===== src/rtl/trap_sequencer.sv =====
// Trap entry sequencer: saves PSW/PC to the vector block and loads the new context.
// Optional TRAP_PENDING_EN latches irq rising edges instead of using irq levels.
module trap_sequencer #(
    parameter int NUM_SRC = 4,
    parameter int VW      = $clog2(NUM_SRC + 1)
) (
    input  logic               clk,
    input  logic               reset,
    input  logic [NUM_SRC-1:0] irq,
    input  logic               fault,
    input  logic               privileged,
    input  logic               take,
    output logic               trap_req,
    output logic               busy,
    output logic               done,
    output logic [NUM_SRC-1:0] irq_ack,
    output logic               fault_ack,
    output logic [VW-1:0]      vec_idx,
    output logic               con_ROM_out,
    output logic               GPR_in,
    output logic               GPR_out,
    output logic               MAR_in,
    output logic               MDR_in,
    output logic               MDR_out,
    output logic               PSW_in,
    output logic               PSW_out,
    output logic               RAM_enable_read,
    output logic               RAM_enable_write,
    output logic               Y_in,
    output logic               Z_in,
    output logic               Z_out,
    output logic [2:0]         GPR_select,
    output logic [2:0]         ALU_control
);

    typedef enum logic [3:0] {
        IDLE, VEC, SPSW, A1, SPC, A2, LPSW, A3, LPC
    } state_t;

    state_t             state, state_nxt;
    logic [VW-1:0]      vec_nxt;
    logic [VW-1:0]      winner;
    logic [NUM_SRC-1:0] pending;

`ifdef TRAP_PENDING_EN
    logic [NUM_SRC-1:0] irq_q;

    // A new edge wins over the ack that clears the same source.
    always_ff @(posedge clk or posedge reset) begin
        if (reset) begin
            irq_q   <= '0;
            pending <= '0;
        end else begin
            irq_q   <= irq;
            pending <= (pending & ~irq_ack) | (irq & ~irq_q);
        end
    end
`else
    assign pending = irq;
`endif

    assign trap_req = fault | (|pending & ~privileged);

    always_comb begin
        winner = '0;
        if (!fault) begin
            for (int i = NUM_SRC - 1; i >= 0; i--) begin
                if (pending[i]) winner = VW'(i + 1);
            end
        end
    end

    always_ff @(posedge clk or posedge reset) begin
        if (reset) begin
            state   <= IDLE;
            vec_idx <= '0;
        end else begin
            state   <= state_nxt;
            vec_idx <= vec_nxt;
        end
    end

    always_comb begin
        state_nxt = state;
        vec_nxt   = vec_idx;
        case (state)
            IDLE: begin
                if (take && trap_req) begin
                    state_nxt = VEC;
                    vec_nxt   = winner;
                end
            end
            VEC:  state_nxt = SPSW;
            SPSW: state_nxt = A1;
            A1:   state_nxt = SPC;
            SPC:  state_nxt = A2;
            A2:   state_nxt = LPSW;
            LPSW: state_nxt = A3;
            A3:   state_nxt = LPC;
            LPC: begin
                state_nxt = IDLE;
                vec_nxt   = '0;
            end
            default: begin
                state_nxt = IDLE;
                vec_nxt   = '0;
            end
        endcase
    end

    always_comb begin
        busy             = (state != IDLE);
        done             = 1'b0;
        irq_ack          = '0;
        fault_ack        = 1'b0;
        con_ROM_out      = 1'b0;
        GPR_in           = 1'b0;
        GPR_out          = 1'b0;
        MAR_in           = 1'b0;
        MDR_in           = 1'b0;
        MDR_out          = 1'b0;
        PSW_in           = 1'b0;
        PSW_out          = 1'b0;
        RAM_enable_read  = 1'b0;
        RAM_enable_write = 1'b0;
        Y_in             = 1'b0;
        Z_in             = 1'b0;
        Z_out            = 1'b0;
        GPR_select       = 3'b000;
        ALU_control      = 3'b000;
        case (state)
            VEC: begin
                con_ROM_out = 1'b1;
                MAR_in      = 1'b1;
                Y_in        = 1'b1;
            end
            SPSW: begin
                PSW_out          = 1'b1;
                MDR_in           = 1'b1;
                RAM_enable_write = 1'b1;
                ALU_control      = 3'b010;
                Z_in             = 1'b1;
            end
            A1: begin
                Z_out  = 1'b1;
                MAR_in = 1'b1;
                Y_in   = 1'b1;
            end
            SPC: begin
                GPR_out          = 1'b1;
                GPR_select       = 3'b001;
                MDR_in           = 1'b1;
                RAM_enable_write = 1'b1;
                ALU_control      = 3'b010;
                Z_in             = 1'b1;
            end
            A2: begin
                Z_out           = 1'b1;
                MAR_in          = 1'b1;
                Y_in            = 1'b1;
                RAM_enable_read = 1'b1;
            end
            LPSW: begin
                MDR_out     = 1'b1;
                PSW_in      = 1'b1;
                ALU_control = 3'b010;
                Z_in        = 1'b1;
            end
            A3: begin
                Z_out           = 1'b1;
                MAR_in          = 1'b1;
                RAM_enable_read = 1'b1;
            end
            LPC: begin
                MDR_out    = 1'b1;
                GPR_in     = 1'b1;
                GPR_select = 3'b001;
                done       = 1'b1;
                fault_ack  = (vec_idx == '0);
                for (int i = 0; i < NUM_SRC; i++) begin
                    irq_ack[i] = (vec_idx == VW'(i + 1));
                end
            end
            default: ;
        endcase
    end

endmodule

===== config.mk =====
export PLATFORM = ihp-sg13g2
export DESIGN_NAME = trap_sequencer
export DESIGN_NICKNAME = d
export VERILOG_FILES = /design/src/rtl/trap_sequencer.sv
export SDC_FILE = /design/constraint.sdc
export NUM_CORES = 1
export LEC_CHECK = 0
export BUFFER_PORTS_ARGS = -buffer_cell sg13g2_buf_4
export CORE_AREA = 18 18 81 84
export DETAILED_ROUTE_END_ITERATION = 8
export DIE_AREA = 0 0 99 102
export HOLD_SLACK_MARGIN = 0.12
export PLACE_DENSITY_LB_ADDON = 0.08
export SETUP_SLACK_MARGIN = 0.05
export SYNTH_ARGS = -nofsm -noshare
export SYNTH_HDL_FRONTEND = slang
export SYNTH_SLANG_ARGS = --single-unit
export TNS_END_PERCENT = 30

===== constraint.sdc =====
create_clock -name clk -period 1.1 [get_ports clk]
set_input_delay 0.055 -clock clk [delete_from_list [all_inputs] [get_ports clk]]
set_output_delay 0.055 -clock clk [all_outputs]
set_load 0.05 [all_outputs]

===== ihp-sg13g2_excerpts/config.mk =====
# Some lines of ihp-sg13g2/config.mk
# The design's config.mk overrides what is set with ?=.
export DONT_USE_CELLS += \
sg13g2_lgcp_1 \
sg13g2_sighold \
sg13g2_slgcp_1 \
sg13g2_dfrbp_2
export CORE_MARGIN ?= 17.5
export PLACE_DENSITY ?= 0.65
export MIN_ROUTING_LAYER    ?= Metal2
export MAX_ROUTING_LAYER    ?= Metal5

===== ihp-sg13g2_excerpts/tech.lef =====
# Some lines of ihp-sg13g2/lef/sg13g2_tech.lef
LAYER Metal1
  TYPE ROUTING ;
  DIRECTION HORIZONTAL ;
  PITCH 0.42 ;
  WIDTH 0.16 ;
END Metal1
LAYER Metal2
  TYPE ROUTING ;
  DIRECTION VERTICAL ;
  PITCH 0.48 ;
  WIDTH 0.20 ;
END Metal2
LAYER Metal3
  TYPE ROUTING ;
  DIRECTION HORIZONTAL ;
  PITCH 0.42 ;
  WIDTH 0.20 ;
END Metal3
LAYER Metal4
  TYPE ROUTING ;
  DIRECTION VERTICAL ;
  PITCH 0.48 ;
  WIDTH 0.20 ;
END Metal4
LAYER Metal5
  TYPE ROUTING ;
  DIRECTION HORIZONTAL ;
  PITCH 0.42 ;
  WIDTH 0.20 ;
END Metal5
# Some lines of ihp-sg13g2/lef/sg13g2_stdcell.lef
SITE CoreSite
  CLASS CORE ;
  SIZE 0.48 BY 3.78 ;
END CoreSite

===== ihp-sg13g2_excerpts/setRC.tcl =====
# Some lines of ihp-sg13g2/setRC.tcl
# kohm/um and pF/um, for estimates until the routed wires are extracted.
set_layer_rc -layer Metal2 -resistance 2.53519E-03 -capacitance 1.69121E-04
set_layer_rc -layer Metal3 -resistance 1.54329E-03 -capacitance 1.82832E-04
set_layer_rc -layer Metal4 -resistance 6.31424E-04 -capacitance 1.66454E-04
set_layer_rc -layer Metal5 -resistance 6.84051E-04 -capacitance 8.57431E-05
set_wire_rc -signal -resistance 2.07259E-03 -capacitance 1.73072E-04
set_wire_rc -clock -resistance 2.48603E-03 -capacitance 1.44812E-04

===== ihp-sg13g2_excerpts/cells.lib =====
/* An excerpt, not the whole library; the values are those that the flow read. It holds, for a
   selection of cell families, the type with the most instances after synthesis (run 1). Some cells
   of the worst setup path after synthesis (run 1) are included. Some of that path's arcs have their
   delay table, with only the index points near the path's slews and loads. Further tables are
   examples, with their first few index points only. Other cells, attributes and tables are omitted.
   */
/* ihp-sg13g2/lib/sg13g2_stdcell_typ_1p20V_25C.lib */
library (sg13g2_stdcell_typ_1p20V_25C) {
  delay_model : table_lookup;
  capacitive_load_unit (1,pf);
  leakage_power_unit : "1pW";
  time_unit : "1ns";
  voltage_unit : "1V";
  nom_temperature : 25;
  nom_voltage : 1.2;
  operating_conditions (sg13g2_stdcell_typ_1p20V_25C) {
    process : 1;
    temperature : 25;
    voltage : 1.2;
  }
  lu_table_template (TIMING_DELAY_7x7ds1) {
    variable_1 : input_net_transition;
    variable_2 : total_output_net_capacitance;
  }
  power_lut_template (passive_POWER_7x1ds1) {
    variable_1 : input_transition_time;
  }
  cell (sg13g2_buf_1) {
    area : 7.2576;
    cell_leakage_power : 110.317;
    pin (X) {
      direction : "output";
      function : "A";
      max_capacitance : 0.3;
      timing () {
        related_pin : "A";
        timing_sense : positive_unate;
        timing_type : combinational;
        cell_rise (TIMING_DELAY_7x7ds1) {
          index_1 ("0.174, 0.3294, 0.6408");
          index_2 ("0.039, 0.0648");
          values ( \
            "0.214343, 0.286279", \
            "0.246186, 0.317797", \
            "0.292117, 0.363637" \
          );
        }
      }
    }
    pin (A) {
      direction : "input";
      capacitance : 0.00226339;
    }
  }
  cell (sg13g2_dfrbpq_1) {
    area : 48.9888;
    cell_leakage_power : 510.516;
    pin (Q) {
      direction : "output";
      function : "IQ";
      max_capacitance : 0.3;
      timing () {
        related_pin : "CLK";
        timing_sense : non_unate;
        timing_type : rising_edge;
        cell_fall (TIMING_DELAY_7x7ds1) {
          index_1 ("0.0186, 0.0966");
          index_2 ("0.001, 0.0234, 0.039");
          values ( \
            "0.154285, 0.209118, 0.243731", \
            "0.191894, 0.246853, 0.281603" \
          );
        }
      }
    }
    pin (CLK) {
      direction : "input";
      capacitance : 0.00276968;
      internal_power () {
        rise_power (passive_POWER_7x1ds1) {
          index_1 ("0.0186, 0.0966, 0.174");
          values ( \
            "0.0110468, 0.0106605, 0.0106869" \
          );
        }
      }
    }
    pin (D) {
      direction : "input";
      capacitance : 0.00141962;
    }
    pin (RESET_B) {
      direction : "input";
      capacitance : 0.00508666;
    }
    ff (IQ,IQN) {
      clear : "RESET_B'";
      clocked_on : "CLK";
      next_state : "D";
    }
  }
  cell (sg13g2_inv_1) {
    area : 5.4432;
    cell_leakage_power : 63.0032;
    pin (Y) {
      direction : "output";
      function : "!(A)";
      max_capacitance : 0.3;
    }
    pin (A) {
      direction : "input";
      capacitance : 0.00286745;
    }
  }
  cell (sg13g2_nor2_1) {
    area : 7.2576;
    cell_leakage_power : 82.9235;
    pin (Y) {
      direction : "output";
      function : "!(A+B)";
      max_capacitance : 0.3;
    }
    pin (A) {
      direction : "input";
      capacitance : 0.00304068;
    }
    pin (B) {
      direction : "input";
      capacitance : 0.00291906;
    }
  }
  cell (sg13g2_nor3_1) {
    area : 9.072;
    pin (Y) {
      direction : "output";
      function : "!(A+B+C)";
      max_capacitance : 0.3;
      timing () {
        related_pin : "C";
        timing_sense : negative_unate;
        timing_type : combinational;
        cell_rise (TIMING_DELAY_7x7ds1) {
          index_1 ("0.0186, 0.0966");
          index_2 ("0.039, 0.0648");
          values ( \
            "0.392517, 0.618077", \
            "0.42247, 0.648649" \
          );
        }
      }
    }
    pin (A) {
      direction : "input";
      capacitance : 0.00301098;
    }
    pin (B) {
      direction : "input";
      capacitance : 0.00302226;
    }
    pin (C) {
      direction : "input";
      capacitance : 0.00289876;
    }
  }
  cell (sg13g2_or2_1) {
    area : 9.072;
    pin (X) {
      direction : "output";
      function : "(A+B)";
      max_capacitance : 0.3;
      timing () {
        related_pin : "B";
        timing_sense : positive_unate;
        timing_type : combinational;
        cell_rise (TIMING_DELAY_7x7ds1) {
          index_1 ("0.6408, 1.263");
          index_2 ("0.0234, 0.039, 0.0648");
          values ( \
            "0.256269, 0.299015, 0.369789", \
            "0.320902, 0.363674, 0.434384" \
          );
        }
      }
    }
    pin (A) {
      direction : "input";
      capacitance : 0.00246875;
    }
    pin (B) {
      direction : "input";
      capacitance : 0.00229712;
    }
  }
  cell (sg13g2_or2_2) {
    area : 10.8864;
    pin (X) {
      direction : "output";
      function : "(A+B)";
      max_capacitance : 0.6;
      timing () {
        related_pin : "B";
        timing_sense : positive_unate;
        timing_type : combinational;
        cell_fall (TIMING_DELAY_7x7ds1) {
          index_1 ("0.0186, 0.0966, 0.174");
          index_2 ("0.001, 0.0468");
          values ( \
            "0.114227, 0.192783", \
            "0.148559, 0.22736", \
            "0.176515, 0.256731" \
          );
        }
      }
    }
    pin (A) {
      direction : "input";
      capacitance : 0.00245609;
    }
    pin (B) {
      direction : "input";
      capacitance : 0.00228363;
    }
  }
}

=== Cells and area after synthesis (run 1), for the excerpt's cell types ===
{| class="wikitable"
|+ Cells by type
! cell type !! count !! area of all instances (um^2)
|-
| nor2_1 || 11 || 79.8
|-
| inv_1 || 8 || 43.5
|-
| dfrbpq_1 || 7 || 342.9
|-
| buf_1 || 7 || 50.8
|-
| or2_1 || 3 || 27.2
|-
| nor3_1 || 2 || 18.1
|-
| or2_2 || 1 || 10.9
|-
| types not in the excerpt (17) || 33 || 368.3
|-
| all cells || 72 || 941.7
|}

=== Worst setup path after synthesis (run 1), arc by arc ===
No wires, ideal clock.

* Path type: register to output
* Launch clock arrival: 0.0000 ns

{| class="wikitable"
|+ Arc by arc
! cell type !! pins !! transitions !! input slew (ns) !! fanout !! load capacitance (pF) !! cell delay (ns) !! output arrival (ns)
|-
| dfrbpq_1 || CLK->Q || rise->fall || 0.0000 || 6 || 0.0222 || 0.1973 || 0.1973
|-
| or2_2 || B->X || fall->fall || 0.0754 || 5 || 0.0143 || 0.1621 || 0.3593
|-
| nor3_1 || C->Y || fall->rise || 0.0503 || 2 || 0.0524 || 0.5215 || 0.8809
|-
| or2_1 || B->X || rise->rise || 0.6723 || 2 || 0.0523 || 0.3388 || 1.2196
|-
| buf_1 || A->X || rise->rise || 0.2219 || 1 || 0.0500 || 0.2548 || 1.4744
|}

* Data arrival time: 1.4744 ns
* Required time: 1.0450 ns
* Path slack: -0.4294 ns

==> results.sh, run 1 <==
export IMPL_use_metal2_pct=10.5
export IMPL_htree_levels=1
export IMPL_drt_iter0_drc=41
export IMPL_num_nets_final=124
export IMPL_antenna_left=0
export IMPL_ir_drop_uv=9180
export IMPL_areaGrowthSynthToFinish_pct=68.8
export IMPL_start_kind="flop"
export IMPL_timing_critical_path_buf_inv=2
export IMPL_max_freq_mhz=938
export IMPL_setup_violations=0
export IMPL_critPathCaptureType="output port"
export IMPL_groute_layer_metal4_usage_pct=0
export IMPL_crit_fanout=6
export IMPL_grt_busiest_layer="Metal2"
export IMPL_multiInputGateArea_um2=546
export IMPL_dieHeight_um=102
export IMPL_period_share_pct=96.9
export IMPL_wirelength_um=2750
export IMPL_final_area_um2=1590
export IMPL_setup_tns_ns=0
export IMPL_core_um2=4010
export IMPL_leakagePower_nw=162
export IMPL_numCtsBuffers=3
export IMPL_cp_required_ns=1.04
export IMPL_viasPerCell=5.04
export IMPL_drc=0
export IMPL_vias=575
export IMPL_nFillCells=266
export IMPL_rsz0062_at_grt="yes"
export IMPL_nWellTaps=0
export IMPL_slew_violations=0
export IMPL_ys_seq_area_share_pct=36.4
export IMPL_ctsRootBufferMaster="buf_2"
export IMPL_cp_slowest_stage_delay_ns=0.22
export IMPL_grt_util_all_layers_pct=3.92
export IMPL_diodes=0
export IMPL_crit_type="reg -> out"
export IMPL_cp_arrival_ns=1.01
export IMPL_grt_overflow=0
export IMPL_gp_congestion=0.496
export IMPL_die_area_um2=10100
export IMPL_hold_viol=0
export IMPL_hold_class="in -> reg"
export IMPL_cts_sinks=7
export IMPL_die_w_um=99
export IMPL_grt_pass1_wl_um=4370
export IMPL_grt_pass1_vias=649
export IMPL_synthCells=72
export IMPL_crit_slowest_cell="dfrbpq_2"
export IMPL_grt_start_max_net_pins=8
export IMPL_min_period_ns=1.07
export IMPL_synth_cell_types=24
export IMPL_ios=39
export IMPL_slew_headroom_pct=91.7
export IMPL_grt_antenna_before_repair=0
export IMPL_port_buffers=34
export IMPL_worst_pin_slew_ns=0.207
export IMPL_wl_per_cell_um=24.1
export IMPL_hpwlAfterDp_um=2230
export IMPL_seq_area_um2=345
export IMPL_fp_row_count=17
export IMPL_netlist_area_um2=942
export IMPL_drv_cap=0
export IMPL_avgSynthCellArea_um2=13.1
export IMPL_ys_warn_count=1
export IMPL_start_util_pct=23.5
export IMPL_power_density_nw_per_um2=1360
export IMPL_finClkSkew_ns=0.00667
export IMPL_clk_path_buf_depth=2
export IMPL_use_metal3_pct=5.69
export IMPL_path_cells="nor3_2 -> nand2_2 -> buf_2 -> nor4_2 -> buf_8"
export IMPL_layout_drive_gt1_share_pct=44.7
export IMPL_placed_area_um2=1440
export IMPL_clk_latency_ns=0.15
export IMPL_crit_family="simple AND/OR/NAND/NOR gates"
export IMPL_clk_pin_slew_ns=0.05
export IMPL_dr_pass1_iters=2
export IMPL_drv_fanout=0
export IMPL_total_power_mw=2.17
export IMPL_cts_tree="built"
export IMPL_yosys_register_bits=7
export IMPL_outcome="finished, final reports clean"
## worst register-to-register path, stage delays in order (launching register included)
cell      delay [ns]
dfrbpq_2        0.22
nor3_2          0.13
buf_2           0.11
nand3b_1        0.08
o21ai_1         0.20
mux2_1          0.21
## final timing paths
kind,cells after the start,slack [ns],start,end
hold reg to reg,1,0.36,state[3]$_DFFE_PP0P_,state[1]$_DFFE_PP0P_
hold / removal,3,0.15,fault,state[0]$_DFFE_PP0P_
max in group asynchronous,2,0.81,reset,state[3]$_DFFE_PP0P_
setup reg to reg,5,0.04,state[0]$_DFFE_PP0P_,vec_idx[0]$_DFFE_PP0P_
setup / recovery,5,0.03,state[0]$_DFFE_PP0P_,irq_ack[1]
min in group asynchronous,2,0.27,reset,state[0]$_DFFE_PP0P_
## state kept, by name, indices dropped and copies added, names as in the netlist
name and count:
state 4, vec_idx 3
## cells by family (layout without fill, tap and decap cells)
logic type,Yosys count,after routing,share of synthesized area [%]
buf+inv,15,54,10.0
xor+xnor,2,2,3.08
other cells,1,4,0.771
simple gates,39,39,39.1
flops,7,7,36.4
compound gates,5,5,4.82
mux,3,3,5.78
## synth_stat cells
master     n  area [µm²]
nand3_1    1        9.07
a21oi_1    3        27.2
dfrbpq_1   7         343
or2_2      1        10.9
tielo      1        7.26
xnor2_1    1        14.5
inv_1      8        43.5
nand2_1    5        36.3
and2_1     3        27.2
nand3b_1   1        12.7
xor2_1     1        14.5
nor4_1     5        54.4
nand2b_1   2        18.1
nor4_2     1        21.8
buf_1      7        50.8
nor2_1    11        79.8
o21ai_1    2        18.1
nor3_2     1        16.3
nor2b_1    1        9.07
nor3_1     2        18.1
and3_1     1        12.7
and4_1     1        14.5
or2_1      3        27.2
mux2_1     3        54.4
## per-layer routing
layer / wire, µm / vias up
Metal1: - / 316
Metal2: 1710 / 257
Metal3: 1030 / 2
Metal4: 6 / 0
Metal5: 0 / -
## cells in the final DEF (no fill, tap or decap), drive strengths merged
cell type    count
nor4             6
nand2b           2
tielo            4
o21ai            2
nand2            5
and2             3
mux2             3
and4             1
a21oi            3
nand3            1
inv              9
xor2             1
or2              4
nand3b           1
nor2b            1
dlygate4sd3      1
buf             44
nor3             3
and3             1
dfrbpq           7
nor2            11
xnor2            1
## layout make-up
cell class | count | area share, %
tie | 4 | 1.83
multi-input combinational | 49 | 34.4
sequential | 7 | 21.7
inverter | 8 | 2.74
clock buffer | 3 | 1.71
timing repair buffer | 42 | 37.3
clock inverter | 1 | 0.342
## per-stage QoR
step                      hold slack [ns]  cells  worst slack [ns]  utilization, %
after detailed placement            0.243    105            0.0661            35.8
after global placement              0.254    105             0.124            35.8
after global routing                0.137    114           -0.0612            39.6
after floorplan                     0.168     75            -0.121               -
after CTS                           0.135    114            0.0403            37.9
final                               0.146    114            0.0341            39.6
## report_power, final
group / internal (mW) / switching [mW]
clock: 0.0565 / 0.0586
sequential: 0.489 / 0.0899
combinational: 0.541 / 0.934
total: 1.09 / 1.08
## what timing repair did
item                                   in CTS  in global routing
setup buffers                               4                  0
setup endpoints to repair                   8                 16
hold buffers                                1                  0
pin swaps                                   1                  1
endpoints found under the hold margin       1                  0
gates resized for setup                     1                 10
Note: power is estimated with default switching activity, not from simulation.
==> run 2: changes to the inputs <==
--- a/config.mk
+++ b/config.mk
@@ -13,4 +13,5 @@
 export PLACE_DENSITY_LB_ADDON = 0.08
 export SETUP_SLACK_MARGIN = 0.05
+export SKIP_LAST_GASP = 1
 export SYNTH_ARGS = -nofsm -noshare
 export SYNTH_HDL_FRONTEND = slang
==> constraint.sdc (replaced) <==
create_clock -name clk -period 0.9 [get_ports clk]
set_input_delay 0.09 -clock clk [delete_from_list [all_inputs] [get_ports clk]]
set_output_delay 0.09 -clock clk [all_outputs]
set_load 0.05 [all_outputs]
==> results.sh, run 2 (same netlist as run 1, synthesis figures left out) <==
export IMPL_setup_tns_ns=-1.75
export IMPL_num_nets_final=138
export IMPL_final_area_um2=1820
export IMPL_grt_util_all_layers_pct=3.95
export IMPL_layout_setup_ws_ns=-0.143
export IMPL_regMostFlops="state"
export IMPL_fp_row_count=17
export IMPL_antenna_left=0
export IMPL_utilization_pct=45.4
export IMPL_slew_headroom_pct=92.0
export IMPL_worst_pin_slew_ns=0.201
export IMPL_finClkSkew_ns=0.00515
export IMPL_crit_fanout=6
export IMPL_drt_iter0_drc=22
export IMPL_nFillCells=278
export IMPL_wl_per_cell_um=21.3
export IMPL_grt_overflow=0
export IMPL_dp_slack_ns=-0.0428
export IMPL_outcome="finished, violations left"
export IMPL_critPathCaptureType="output port"
export IMPL_drv_fanout=0
export IMPL_power_density_nw_per_um2=1670
export IMPL_clk_path_buf_depth=2
export IMPL_min_period_ns=1.04
export IMPL_port_buffers=34
export IMPL_reg_top3="state x4, vec_idx x3"
export IMPL_grt_antenna_before_repair=0
export IMPL_die_w_um=99
export IMPL_cts_sinks=7
export IMPL_wirelength_um=2720
export IMPL_start_util_pct=23.5
export IMPL_numCtsBuffers=3
export IMPL_final_common_cell="buf_4"
export IMPL_core_um2=4010
export IMPL_leakagePower_nw=148
export IMPL_dr_pass1_iters=4
export IMPL_viasPerCell=4.54
export IMPL_total_power_mw=3.05
export IMPL_holdBufCountCts=0
export IMPL_nWellTaps=0
export IMPL_htree_levels=1
export IMPL_layout_drive_gt1_share_pct=49.2
export IMPL_final_cell_mix="26 x buf_4, 15 x buf_1, 12 x buf_8"
export IMPL_cp_required_ns=0.81
export IMPL_max_freq_mhz=959
export IMPL_ctsRootBufferMaster="buf_2"
export IMPL_gp_congestion=0.492
export IMPL_grt_pass1_wl_um=4300
export IMPL_hold_class="in -> reg"
export IMPL_placed_area_um2=1570
export IMPL_drc=0
export IMPL_slew_violations=0
export IMPL_grt_start_max_net_pins=8
export IMPL_dpl_cell_count=113
export IMPL_ir_drop_uv=6990
export IMPL_rsz0062_at_grt="yes"
export IMPL_clk_pin_slew_ns=0.05
export IMPL_largest_reg_flops=4
export IMPL_start_kind="flop"
export IMPL_drv_cap=0
export IMPL_grt_pass1_vias=641
export IMPL_holdWs_ns=0.124
export IMPL_hpwlAfterDp_um=2240
export IMPL_clk_latency_ns=0.15
export IMPL_ios=39
export IMPL_stdcell_count=128
export IMPL_period_share_pct=116
export IMPL_areaGrowthSynthToFinish_pct=93.4
export IMPL_setup_violations=22
export IMPL_die_area_um2=10100
export IMPL_diodes=0
export IMPL_cp_arrival_ns=0.95
export IMPL_failed_checks="setup timing"
export IMPL_hold_viol=0
export IMPL_dieHeight_um=102
export IMPL_cts_tree="built"
export IMPL_crit_type="reg -> out"
export IMPL_vias=581
==> run 2: power breakdown <==
part | total, mW | switching (mW) | internal (mW)
clock network | 0.140 | 0.0708 | 0.0691
registers | 0.689 | 0.0815 | 0.608
logic | 2.22 | 1.23 | 0.988
==> run 2: worst paths after layout <==
kind,to,from,depth (start not counted),slack [ns]
worst max-delay path,irq_ack[0],state[2]$_DFFE_PP0P_,5,-0.14
worst min-delay path,state[0]$_DFFE_PP0P_,take,3,0.12
worst max register to register,vec_idx[2]$_DFFE_PP0P_,state[2]$_DFFE_PP0P_,6,-0.10
worst min register to register,vec_idx[1]$_DFFE_PP0P_,vec_idx[1]$_DFFE_PP0P_,1,0.38
max in group asynchronous,vec_idx[1]$_DFFE_PP0P_,reset,2,0.58
min in group asynchronous,state[2]$_DFFE_PP0P_,reset,2,0.29
==> run 2: area by class of cell <==
| cell class | count | area [µm²] | share of cell area [%] |
|---|---|---|---|
| clock inverter | 1 | 5.44 | 0.299 |
| clock buffer | 3 | 27.2 | 1.49 |
| timing repair buffer | 56 | 797 | 43.7 |
| sequential | 7 | 350 | 19.2 |
| tie | 4 | 29.0 | 1.59 |
| multi-input combinational | 49 | 566 | 31.1 |
| inverter | 8 | 47.2 | 2.59 |
==> run 2: repair_timing <==
action,in CTS,in global routing
setup endpoints to repair,25,25
pin swaps,9,4
gates resized for setup,8,13
setup buffers,3,8
==> run 2: metal layers <==
layer / track usage, % / vias to the layer above / wire length (µm)
Metal1: - / 345 / -
Metal2: 10.2 / 232 / 1650
Metal3: 6.02 / 4 / 1060
Metal4: 0 / 0 / 5
Metal5: 0 / - / 0
==> run 2: worst max-delay path: stages, from the launching register on <==
cell and delay (ns):
dfrbpq_2 0.20, nor3_2 0.12, nand2_2 0.12, buf_1 0.10
nor4_2 0.12, buf_8 0.13
==> run 3: changes to the inputs <==
- PLACE_DENSITY: unset -> 0.59
- PLACE_DENSITY_LB_ADDON: 0.08 -> unset
==> results.sh, run 3 (same netlist as run 1, synthesis figures left out) <==
export IMPL_setup_violations=23
export IMPL_dr_pass1_iters=4
export IMPL_grt_start_max_net_pins=8
export IMPL_wl_metal2_um=1750
export IMPL_r2r_start="state[2]$_DFFE_PP0P_"
export IMPL_cp_arrival_ns=1.05
export IMPL_holdPathEnd="state[0]$_DFFE_PP0P_"
export IMPL_cpMostUsedCell="buf_2"
export IMPL_metal3WireLength_um=1070
export IMPL_grt_antenna_before_repair=0
export IMPL_clk_path_buf_depth=2
export IMPL_worst_pin_slew_ns=0.202
export IMPL_layout_setup_ws_ns=-0.123
export IMPL_hold_class="in -> reg"
export IMPL_outcome="finished, violations left"
export IMPL_crit_slowest_cell="dfrbpq_2"
export IMPL_timing_critical_path_buf_inv=2
export IMPL_antenna_left=0
export IMPL_ios=39
export IMPL_wl_per_cell_um=21.8
export IMPL_numCtsBuffers=3
export IMPL_fp_row_count=17
export IMPL_start_kind="flop"
export IMPL_grt_util_all_layers_pct=4.28
export IMPL_largest_reg_flops=4
export IMPL_failed_checks="setup timing"
export IMPL_cts_tree="built"
export IMPL_min_period_ns=1.02
export IMPL_drt_iter0_drc=44
export IMPL_r2r_setup_slack_ns=-0.12
export IMPL_drc=0
export IMPL_nWellTaps=0
export IMPL_crit_type="reg -> reg"
export IMPL_period_share_pct=114
export IMPL_hold_viol=0
export IMPL_clk_latency_ns=0.15
export IMPL_min_path_cells=3
export IMPL_layout_drive_gt1_share_pct=50.0
export IMPL_reg_top3="state x4, vec_idx x3"
export IMPL_htree_levels=1
export IMPL_die_area_um2=10100
export IMPL_cp_required_ns=0.93
export IMPL_core_um2=4010
export IMPL_critPathCaptureType="flop"
export IMPL_hp_start="fault"
export IMPL_hpwlAfterDp_um=2360
export IMPL_finClkSkew_ns=0.00676
export IMPL_dp_slack_ns=-0.0273
export IMPL_ir_drop_uv=15100
export IMPL_vias=631
export IMPL_cts_sinks=7
export IMPL_crit_fanout=3
export IMPL_grt_overflow=0
export IMPL_ctsRootBufferMaster="buf_2"
export IMPL_slew_violations=0
export IMPL_leakagePower_nw=153
export IMPL_clk_pin_slew_ns=0.05
export IMPL_max_freq_mhz=978
export IMPL_wirelength_um=2880
export IMPL_diodes=0
export IMPL_slew_headroom_pct=92.0
export IMPL_rr_worst_depth=6
export IMPL_cp_slowest_stage_delay_ns=0.20
export IMPL_viasPerCell=4.78
export IMPL_wl_metal4_um=48
export IMPL_grt_pass1_wl_um=4590
export IMPL_grt_pass1_vias=677
export IMPL_final_common_cell="buf_4"
export IMPL_areaGrowthSynthToFinish_pct=95.0
export IMPL_start_util_pct=23.5
export IMPL_die_w_um=99
export IMPL_total_power_mw=3.08
export IMPL_drv_fanout=0
export IMPL_dieHeight_um=102
export IMPL_drv_cap=0
export IMPL_power_density_nw_per_um2=1680
export IMPL_final_cell_mix="26 x buf_4, 16 x buf_1, 10 x buf_2, 10 x buf_8"
export IMPL_rsz0062_at_grt="yes"
export IMPL_num_nets_final=142
export IMPL_timing_rr_end="vec_idx[2]$_DFFE_PP0P_"
export IMPL_crit_family="buffers and inverters"
export IMPL_regMostFlops="state"
export IMPL_path_cells="nor3_2 -> buf_2 -> nand3b_1 -> o21ai_1 -> buf_2 -> mux2_1"
export IMPL_gp_congestion=0.497
export IMPL_port_buffers=34
run 3: cell count changes in the layout (fill, tap and decap cells not counted), sizes merged:
cell and delta:
buf +3, dlygate4sd3 +1
run 3: area by class of cell:
type                       instances  area, µm²
sequential                         7        350
inverter                           8       47.2
tie                                4       29.0
fill                             244       2170
multi-input combinational         49        568
clock buffer                       3       27.2
timing repair buffer              60        809
clock inverter                     1       5.44
run 3: worst max-delay path by stage:
stage,start,end,slack [ns],depth (start not counted)
after floorplan,state[0]$_DFFE_PP0P_,RAM_enable_write,-0.25,4
after global placement,state[1]$_DFFE_PP0P_,vec_idx[2]$_DFFE_PP0P_,0.0005,5
after detailed placement,state[0]$_DFFE_PP0P_,vec_idx[2]$_DFFE_PP0P_,-0.03,5
after CTS,state[2]$_DFFE_PP0P_,irq_ack[1],-0.12,4
after global routing,state[2]$_DFFE_PP0P_,vec_idx[2]$_DFFE_PP0P_,-0.20,6
final,state[2]$_DFFE_PP0P_,vec_idx[2]$_DFFE_PP0P_,-0.12,6
run 3: timing repair:
action,in CTS,in global routing
endpoints found under the setup margin,25,25
pin swaps,7,1
endpoints found under the hold margin,1,0
hold buffers,1,0
setup buffers,7,1
resized for setup,19,2
run 3: per-stage QoR:
step	utilization [%]	hold slack, ns	instance area [µm²]	setup TNS, ns	std cells
2_1_floorplan	-	0.203	1050	-1.39	75
3_3_place_gp	39.9	0.282	1600	0	119
3_5_place_dp	39.9	0.279	1600	-0.0675	119
4_1_cts	45.2	0.169	1810	-1.75	131
5_1_grt	45.8	0.193	1840	-3.66	132
6_report	45.8	0.182	1840	-1.71	132
run 3: where the power goes:
group          internal (mW)  switching, mW
sequential             0.607         0.0770
combinational          0.981           1.27
clock                 0.0692         0.0746
total                   1.66           1.43
run 3: per-layer routing:
layer,vias to the layer above,part of all wire (%),track usage (%)
Metal4,0,1.7,0
Metal1,353,-,-
Metal5,-,0,0
Metal3,7,37,5.87
Metal2,271,61,11.8
run 3: worst register-to-register path: stages, from the launching register on:
cell and delay [ns]:
dfrbpq_2 0.20, nor3_2 0.12, buf_2 0.11, nand3b_1 0.09, o21ai_1 0.11, buf_2 0.11
mux2_1 0.16
